### config.mk
export PLATFORM = asap7
export DESIGN_NAME = pipe_skid_stage_flat
export DESIGN_NICKNAME = d
export VERILOG_FILES = /design/src/rtl/pipe_skid_stage_pkg.sv /design/src/rtl/pipe_skid_stage_if.sv /design/src/rtl/pipe_skid_stage_entry_reg.sv /design/src/rtl/pipe_skid_stage.sv /design/src/flat_wrapper.sv
export SDC_FILE = /design/constraint.sdc
export NUM_CORES = 1
export LEC_CHECK = 0
export ABC_AREA = 1
export BUFFER_PORTS_ARGS = -buffer_cell BUFx4_ASAP7_75t_R
export CAP_MARGIN = 30
export CORE_ASPECT_RATIO = 1.5
export CORE_UTILIZATION = 51
export CORNER = BC
export DETAILED_ROUTE_END_ITERATION = 10
export PLACE_DENSITY = 0.74
export SYNTH_ARGS = -nofsm -noshare
export SYNTH_HDL_FRONTEND = slang
export SYNTH_SLANG_ARGS = --single-unit
export TNS_END_PERCENT = 1
### constraint.sdc
# times in ps, capacitances in fF
create_clock -name clk -period 189 [get_ports clk]
set_input_delay 0 -clock clk [delete_from_list [all_inputs] [get_ports clk]]
set_output_delay 0 -clock clk [all_outputs]
set_load 1 [all_outputs]
### src/rtl/pipe_skid_stage_pkg.sv
// Shared types and constants for the pipeline stage registers.
// The default payload width is taken from the stage payload struct.
package pipe_skid_stage_pkg;

  typedef struct packed {
    logic [15:0] pc_plus2;
    logic [15:0] instruction;
    logic [15:0] ctrl_word;
  } lc3b_stage_payload;

  localparam int unsigned PIPE_CNT_W = 16;
  localparam int unsigned PIPE_WIDTH = $bits(lc3b_stage_payload);

endpackage

### src/rtl/pipe_skid_stage_if.sv
// Valid/ready handshake bundle for one pipeline stage (upstream and downstream sides).
// The stage connects through the slave modport; the producer/consumer side uses master.
interface pipe_skid_stage_if
  import pipe_skid_stage_pkg::*;
#(
  parameter int unsigned WIDTH = PIPE_WIDTH
);
  logic             in_valid;
  logic [WIDTH-1:0] in_data;
  logic             in_ready;
  logic             out_valid;
  logic [WIDTH-1:0] out_data;
  logic             out_ready;

  modport master (
    output in_valid, in_data, out_ready,
    input  in_ready, out_valid, out_data
  );

  modport slave (
    input  in_valid, in_data, out_ready,
    output in_ready, out_valid, out_data
  );
endinterface

### src/rtl/pipe_skid_stage_entry_reg.sv
// One valid+data entry. Clear drops the valid bit and keeps the data;
// load captures new data. Clear has priority over load.
module pipe_entry_reg
  import pipe_skid_stage_pkg::*;
#(
  parameter int unsigned WIDTH = PIPE_WIDTH
) (
  input  logic             clk,
  input  logic             rst,
  input  logic             clr_i,
  input  logic             load_i,
  input  logic [WIDTH-1:0] d_i,
  output logic             v_o,
  output logic [WIDTH-1:0] q_o
);
  logic             v_q, v_d;
  logic [WIDTH-1:0] q_q, q_d;

  always_comb begin
    v_d = v_q;
    q_d = q_q;
    if (clr_i) begin
      v_d = 1'b0;
    end else if (load_i) begin
      v_d = 1'b1;
      q_d = d_i;
    end
  end

  always_ff @(posedge clk) begin
    if (rst) begin
      v_q <= 1'b0;
      q_q <= '0;
    end else begin
      v_q <= v_d;
      q_q <= q_d;
    end
  end

  assign v_o = v_q;
  assign q_o = q_q;
endmodule

### src/rtl/pipe_skid_stage.sv
// Inter-stage register with valid/ready backpressure, a one-entry skid buffer,
// flush, and a saturating count of cycles spent stalled with valid output.
module pipe_skid_stage
  import pipe_skid_stage_pkg::*;
#(
  parameter int unsigned WIDTH = PIPE_WIDTH,
  parameter int unsigned CNT_W = PIPE_CNT_W
) (
  input  logic             clk,
  input  logic             rst,
  pipe_skid_stage_if.slave bus,
  input  logic             flush,
  input  logic             cnt_clr,
  output logic [CNT_W-1:0] stall_cnt
);
  logic             main_v, skid_v;
  logic [WIDTH-1:0] main_d, skid_d;
  logic             acc, drn, main_free;
  logic             main_clr, main_load, skid_clr, skid_load;
  logic [WIDTH-1:0] main_src;
  logic [CNT_W-1:0] cnt_q, cnt_d;

  // in_ready comes from the skid register alone, so out_ready never reaches it.
  assign bus.in_ready  = !skid_v;
  assign bus.out_valid = main_v;
  assign bus.out_data  = main_d;

  assign acc       = bus.in_valid & !skid_v;
  assign drn       = main_v & bus.out_ready;
  assign main_free = !main_v | drn;

  // Main refills from skid first to keep FIFO order; skid loads only when main is stuck.
  assign main_src  = skid_v ? skid_d : bus.in_data;
  assign main_load = !flush & main_free & (skid_v | acc);
  assign main_clr  = flush | (main_free & !skid_v & !acc);
  assign skid_load = !flush & !main_free & acc;
  assign skid_clr  = flush | (main_free & skid_v);

  pipe_entry_reg #(.WIDTH(WIDTH)) u_main (
    .clk    (clk),
    .rst    (rst),
    .clr_i  (main_clr),
    .load_i (main_load),
    .d_i    (main_src),
    .v_o    (main_v),
    .q_o    (main_d)
  );

  pipe_entry_reg #(.WIDTH(WIDTH)) u_skid (
    .clk    (clk),
    .rst    (rst),
    .clr_i  (skid_clr),
    .load_i (skid_load),
    .d_i    (bus.in_data),
    .v_o    (skid_v),
    .q_o    (skid_d)
  );

  always_comb begin
    cnt_d = cnt_q;
    if (cnt_clr) begin
      cnt_d = '0;
    end else if (main_v && !bus.out_ready && (cnt_q != '1)) begin
      cnt_d = cnt_q + 1'b1;
    end
  end

  always_ff @(posedge clk) begin
    if (rst) begin
      cnt_q <= '0;
    end else begin
      cnt_q <= cnt_d;
    end
  end

  assign stall_cnt = cnt_q;
endmodule

### src/flat_wrapper.sv
// flat-port wrapper written by rule: the top's interface ports become plain ports
module pipe_skid_stage_flat import pipe_skid_stage_pkg::*;
#(
  parameter int unsigned WIDTH = PIPE_WIDTH,
  parameter int unsigned CNT_W = PIPE_CNT_W
)
  (clk, rst, flush, cnt_clr, stall_cnt, bus_in_valid, bus_in_data, bus_out_ready, bus_in_ready, bus_out_valid, bus_out_data);
  pipe_skid_stage_if #(.WIDTH(WIDTH)) bus_i ();
  input  logic clk;
  input  logic rst;
  input  logic flush;
  input  logic cnt_clr;
  output logic [CNT_W-1:0] stall_cnt;
  input wire logic [$bits(bus_i.in_valid)-1:0] bus_in_valid;
  input wire logic [$bits(bus_i.in_data)-1:0] bus_in_data;
  input wire logic [$bits(bus_i.out_ready)-1:0] bus_out_ready;
  output wire logic [$bits(bus_i.in_ready)-1:0] bus_in_ready;
  output wire logic [$bits(bus_i.out_valid)-1:0] bus_out_valid;
  output wire logic [$bits(bus_i.out_data)-1:0] bus_out_data;
  assign bus_i.in_valid = bus_in_valid;
  assign bus_i.in_data = bus_in_data;
  assign bus_i.out_ready = bus_out_ready;
  assign bus_in_ready = bus_i.in_ready;
  assign bus_out_valid = bus_i.out_valid;
  assign bus_out_data = bus_i.out_data;
  pipe_skid_stage #(.WIDTH(WIDTH), .CNT_W(CNT_W)) u_core (.clk(clk), .rst(rst), .bus(bus_i), .flush(flush), .cnt_clr(cnt_clr), .stall_cnt(stall_cnt));
endmodule
# --- Word-level counts from Yosys, hierarchy flattened ---
# Index checks and enable logic that the tools add are counted.
totals:
  register_bits: 114
  input_bits: 54
  output_inout_bits: 66
  word_cells: 36
classes:
  n_addsub: 1
  eq_ne: 1
  muxes: 1
  n_bitwise: 15
  reduce_logical: 13
op_table:
  columns: ["op", "n"]
  rows:
  - ["$mux W48", 1]
  - ["$add A16 B1 Y16 const B", 1]
  - ["$ne A16 B16 Y1 const B", 1]
  - ["$and A1 B1 Y1", 9]
  - ["$logic_not A1 Y1", 6]
  - ["$reduce_or A2 Y1", 3]
  - ["$or A1 B1 Y1", 4]
  - ["$reduce_and A2 Y1", 2]
  - ["$logic_and A1 B1 Y1", 2]
  - ["$not A1 Y1", 2]

# --- Longest topological paths before layout ---
logic_depth:
  word_depth: 7
  ltp_mapped: 8
  mapped_depth_nobuf: 8

# --- Modules after synthesis ---
# From an unflattened synthesis, not the netlist that was laid out.
hier_totals:
  hier_cells: 814
  hier_area_um2: 105.545
modules_own_cells:
  columns: ["module", "instances", "cells_per_inst", "area_per_inst_um2", "seq_area_each_um2"]
  rows:
  - ["pipe_entry_reg", 2, 273, 38.827, 14.288]
  - ["pipe_skid_stage", 1, 268, 27.892, 4.666]

# --- Worst setup path before layout ---
# OpenSTA, ideal clock, no wires.
synth_timing:
  path_kind: "register to register"
  startpoint: "register u_core.cnt_q[10], in the netlist u_core.stall_cnt[10]"
  endpoint: "register u_core.cnt_q[0], in the netlist u_core.stall_cnt[0]"
  setup_ps: 14.9
  t_arrival_ps: 161.8
  required_ps: 174.1
  setup_slack_ps: 12.3
  path_stages_with_launch: 8
  path_buffers: 1
  period_less_slack_ps: 176.7
  cell_sequence: "DFFHQNx1 NOR2x1 NAND2x1 NOR2x2 AOI21x1 BUFx6f OAI21x1 AOI21x1"
synth_between:
  elab_chain_len: 2
synth_rtl:
  columns: ["item", "line_no", "rtl"]
  rows:
  - ["start: declaration", "pipe_skid_stage.sv:21", "logic [CNT_W-1:0] cnt_q, cnt_d;"]
  - ["start signal: assignment", "pipe_skid_stage.sv:72", "cnt_q <= cnt_d;"]
  - ["$ne A16 B16 Y1", "pipe_skid_stage.sv:63", "end else if (main_v && !bus.out_ready && (cnt_q != '1)) begin"]
  - ["$logic_and A1 B1 Y1", "pipe_skid_stage.sv:63", null]
# Every way passes these cells.
# A chain may end at the register's enable or synchronous reset.

# --- Final worst setup path ---
layout_timing:
  startpoint: "register u_core.u_skid.v_q, in the netlist u_core.u_skid.v_o"
  endpoint: "register u_core.u_skid.q_q[1], in the netlist u_core.u_skid.q_o[1]"
layout_between:
  elab_chain_len: 4
  elab_cells_between_ends: 7
  cone_classes: "bitwise: 5; reduce/logical: 2"
layout_rtl:
  columns: ["item", "line_no", "rtl"]
  rows:
  - ["start: declaration", "pipe_skid_stage_entry_reg.sv:16", "logic v_q, v_d;"]
  - ["start signal: assignment", "pipe_skid_stage_entry_reg.sv:35", "v_q <= v_d;"]
  - ["$logic_not A1 Y1 or $and A1 B1 Y1 (tied branches)", "pipe_skid_stage.sv:28, pipe_skid_stage.sv:37", null]
  - ["$and A1 B1 Y1 or $or A1 B1 Y1 (tied branches)", "pipe_skid_stage.sv:28, pipe_skid_stage.sv:37", null]
  - ["$and A1 B1 Y1 or $not A1 Y1 (tied branches)", null, null]
  - ["$reduce_and A2 Y1 (no line) *", null, null]
  - ["end signal: assignment", "pipe_skid_stage_entry_reg.sv:36", "q_q <= q_d;"]
  - ["end: declaration", "pipe_skid_stage_entry_reg.sv:17", "logic [WIDTH-1:0] q_q, q_d;"]
# Every way passes the cells marked *; elsewhere a longest branch is shown, timed or not.

==> results.yml <==
layout:
  final_cells: 1042
  drive_gt1_frac: 0.4871
  stdcell_area_um2: 112.7
  multi_input_area_um2: 40.14
  n_fill_cell: 787
  area_growth_pct: 39.90
  regArea_um2: 33.26
  antenna_cells: 0
  num-nets-final: 971
sta:
  final.setup.worst_slack_ps: 2.470
  timing.fmax_mhz: 5361
  holdWs_ps: 2.784
  drv_slew: 0
  fin_tns_setup_ps: 0
  setup_viol: 0
  rsz0062_at_grt: "false"
  timing.final.crit_share: 0.9869
  final-hold-violation-count: 0
  worst_slew_pin_slew_ps: 113.9
  min_period_ps: 186.5
  max-slew-margin-rel: 0.6439
  fin_skew_ps: 3.577
worst_setup_path:
  critPathArrivalTime_ps: 238
  r2r_slack_ps: 2
  worstSetupStartpointType: "flop"
  crit_end: "u_core.u_skid.q_o[1]"
  reg2reg_depth: 6
  crit_family: "simple AND/OR/NAND/NOR gates"
  crit_buf_inv: 2
  crit_chain: "AND3x1 -> NAND2x2 -> BUFx6f -> NAND2x1 -> OA211x2 -> BUFx2"
  crit_required_ps: 241
  cp_num_cells: 6
  r2r-start: "u_core.u_skid.v_o"
  critPathCaptureType: "flop"
  crit_start: "u_core.u_skid.v_o"
  critical_path.max_stage_delay_ps: 49
  r2r_end: "u_core.u_skid.q_o[1]"
  critPathKind: "reg -> reg"
  cpMaxStageDelayCell: "DFFHQNx2"
  worstPathMaxFanout: 36
clocking:
  clk_latency_ps: 60
  cts-root-buf: "BUFx4"
  cts_buffer_depth: 2
  cts_resized: 0
  htree_levels: 4
  cts_tree: "done"
  cts.sinks: 114
  cts.clk_slew.worst_paths_ps: 11
  cts_buffers: 17
  cts_setup_buffers: 0
floorplanning:
  die_w_um: 12.26
  core_area_um2: 154.3
  io_pins: 120
  row_count: 56
  dieArea_um2: 213.3
  start_util: 0.5222
  die_h_um: 17.40
yosys:
  ys.flop_type: "DFFHQNx1"
  synth_seq_area_share: 0.4125
  syn_nets: 691
  ys_async_sr_fraction: 0
  yosysMostFrequentCell: "NAND2x1"
  avgSynthCellArea_um2: 0.1265
  synth_top_area_share: 0.4125
  synth.area.top_cells: "DFFHQNx1, NAND2x1, AOI21x1, OA211x2, OA21x2"
  ys_top_cells_by_count: "NAND2x1, DFFHQNx1, INVx1, AOI21x1"
  netlist_area_um2: 80.58
  synth_warnings: 1
  synth_top_cell_by_area: "DFFHQNx1"
  synth.distinct_cells: 24
  ys_ff_latch: 114
  syn_inst: 637
detailed_routing:
  wl_m4_um: 129
  drc: 0
  postRouteAntennaNets: 0
  vias_per_cell: 6.124
  drt_pass1_iterations: 4
  first_iter_violations: 142
  routedLengthm2_um: 617
  wl_m3_um: 936
  vias: 6381
  highest_layer: "M5"
  wl_per_cell_um: 1.680
  finalWirelength_um: 1751
placed_design:
  dp_cells: 851
  hpwl_um: 1173
  port_buffers: 119
  place_area_um2: 95.06
  place_ws_ps: 10.73
  place_congestion: 0.5304
min_path:
  min_path_type: "in -> reg"
power:
  ir_drop_v: 0.01121
  p_per_area_nw_per_um2: 22790
  leakage_uw: 0.07085
job:
  max-cap-violations: 0
grt:
  grt_pass1_wl_um: 2930
  grt_usage: 0.1035
  grt_max_degree: 69
  grt_pass1_vias: 6611
  grt-ovfl-total: 0
run_status:
  outcome: "finished clean"
-- how the worst min path moves through the flow --
stage | start | end | slack (ps) | cells after the start
finish | bus_in_data[38] | u_core.u_skid.q_o[38] | 3 | 5
global route | bus_in_data[42] | u_core.u_skid.q_o[42] | 0.3 | 5
CTS | bus_in_data[2] | u_core.u_skid.q_o[2] | 0.4 | 5
detailed placement | bus_in_data[1] | u_core.u_skid.q_o[1] | 29 | 2
global placement | flush | u_core.u_main.v_o | 28 | 3
floorplan | flush | u_core.u_main.v_o | 9 | 2
-- state kept, by name, indices dropped and copies added, names as in the netlist --
signal / cells
u_core.u_main.q_o: 48
u_core.u_skid.q_o: 48
u_core.stall_cnt: 16
u_core.u_main.v_o: 1
u_core.u_skid.v_o: 1
-- cells in the final DEF, fill, tap and decap left out, types with 3 or more instances in the layout --
master,netlist,layout
AND3x1,3,3
AOI21x1,65,65
BUFx4,0,120
OA21x2,51,51
NOR2x1,30,30
NAND2x1,129,128
INVx1,75,75
OAI21x1,7,7
BUFx10,0,16
INVx2,3,3
BUFx2,31,160
OA211x2,49,49
NOR2x2,3,3
BUFx6f,4,6
BUFx3,7,22
AO21x1,51,51
BUFx24,0,3
INVx3,0,4
DFFHQNx1,114,113
XOR2x2,3,3
-- through the flow --
stage | util | power (uW)
floorplan | - | 1166
global placement | 0.6160 | 1275
detailed placement | 0.6160 | 1278
CTS | 0.7301 | 2577
global route | 0.7305 | 2626
finish | 0.7305 | 2569
-- area by class of cell --
cell class / instances / area share
clock inverters: 7 / 0.005561
multi-input cells: 400 / 0.3561
clock buffers: 25 / 0.04837
well taps: 112 / 0.02897
repair buffers: 306 / 0.2354
inverters: 78 / 0.03065
flip-flops and latches: 114 / 0.2950
-- cell families after synthesis --
group | Yosys count | share of synthesized area
compound gates | 223 | 0.2951
xor+xnor | 3 | 0.005971
buf+inv | 123 | 0.09010
flops | 114 | 0.4125
simple gates | 174 | 0.1963
-- report_power, final --
part           leakage, uW  switching (uW)  total, uW  internal, uW
clock              0.00572             427       1260           835
sequential          0.0187            26.2        981           955
combinational       0.0464             131        325           194
-- metal layers --
metal / global-route usage / vias to the layer above
M2: 0.2064 / 3352
M1: - / 2642
M4: 0.03106 / 79
M5: 0.03169 / 0
M6: 0 / 0
M7: 0 / -
M3: 0.2307 / 308
-- repair_timing --
action                                  CTS  global route
endpoints found under the setup margin    0             0
hold buffers                            158             1
endpoints found under the hold margin   105             1
-- worst register-to-register path, delay by kind of cell (launching register included) --
family / cells / stage delay, ps
simple gates: 3 / 72
flops: 1 / 49
buf+inv: 2 / 36
compound gates: 1 / 21
No activity file was read; power rests on OpenSTA's default activity.
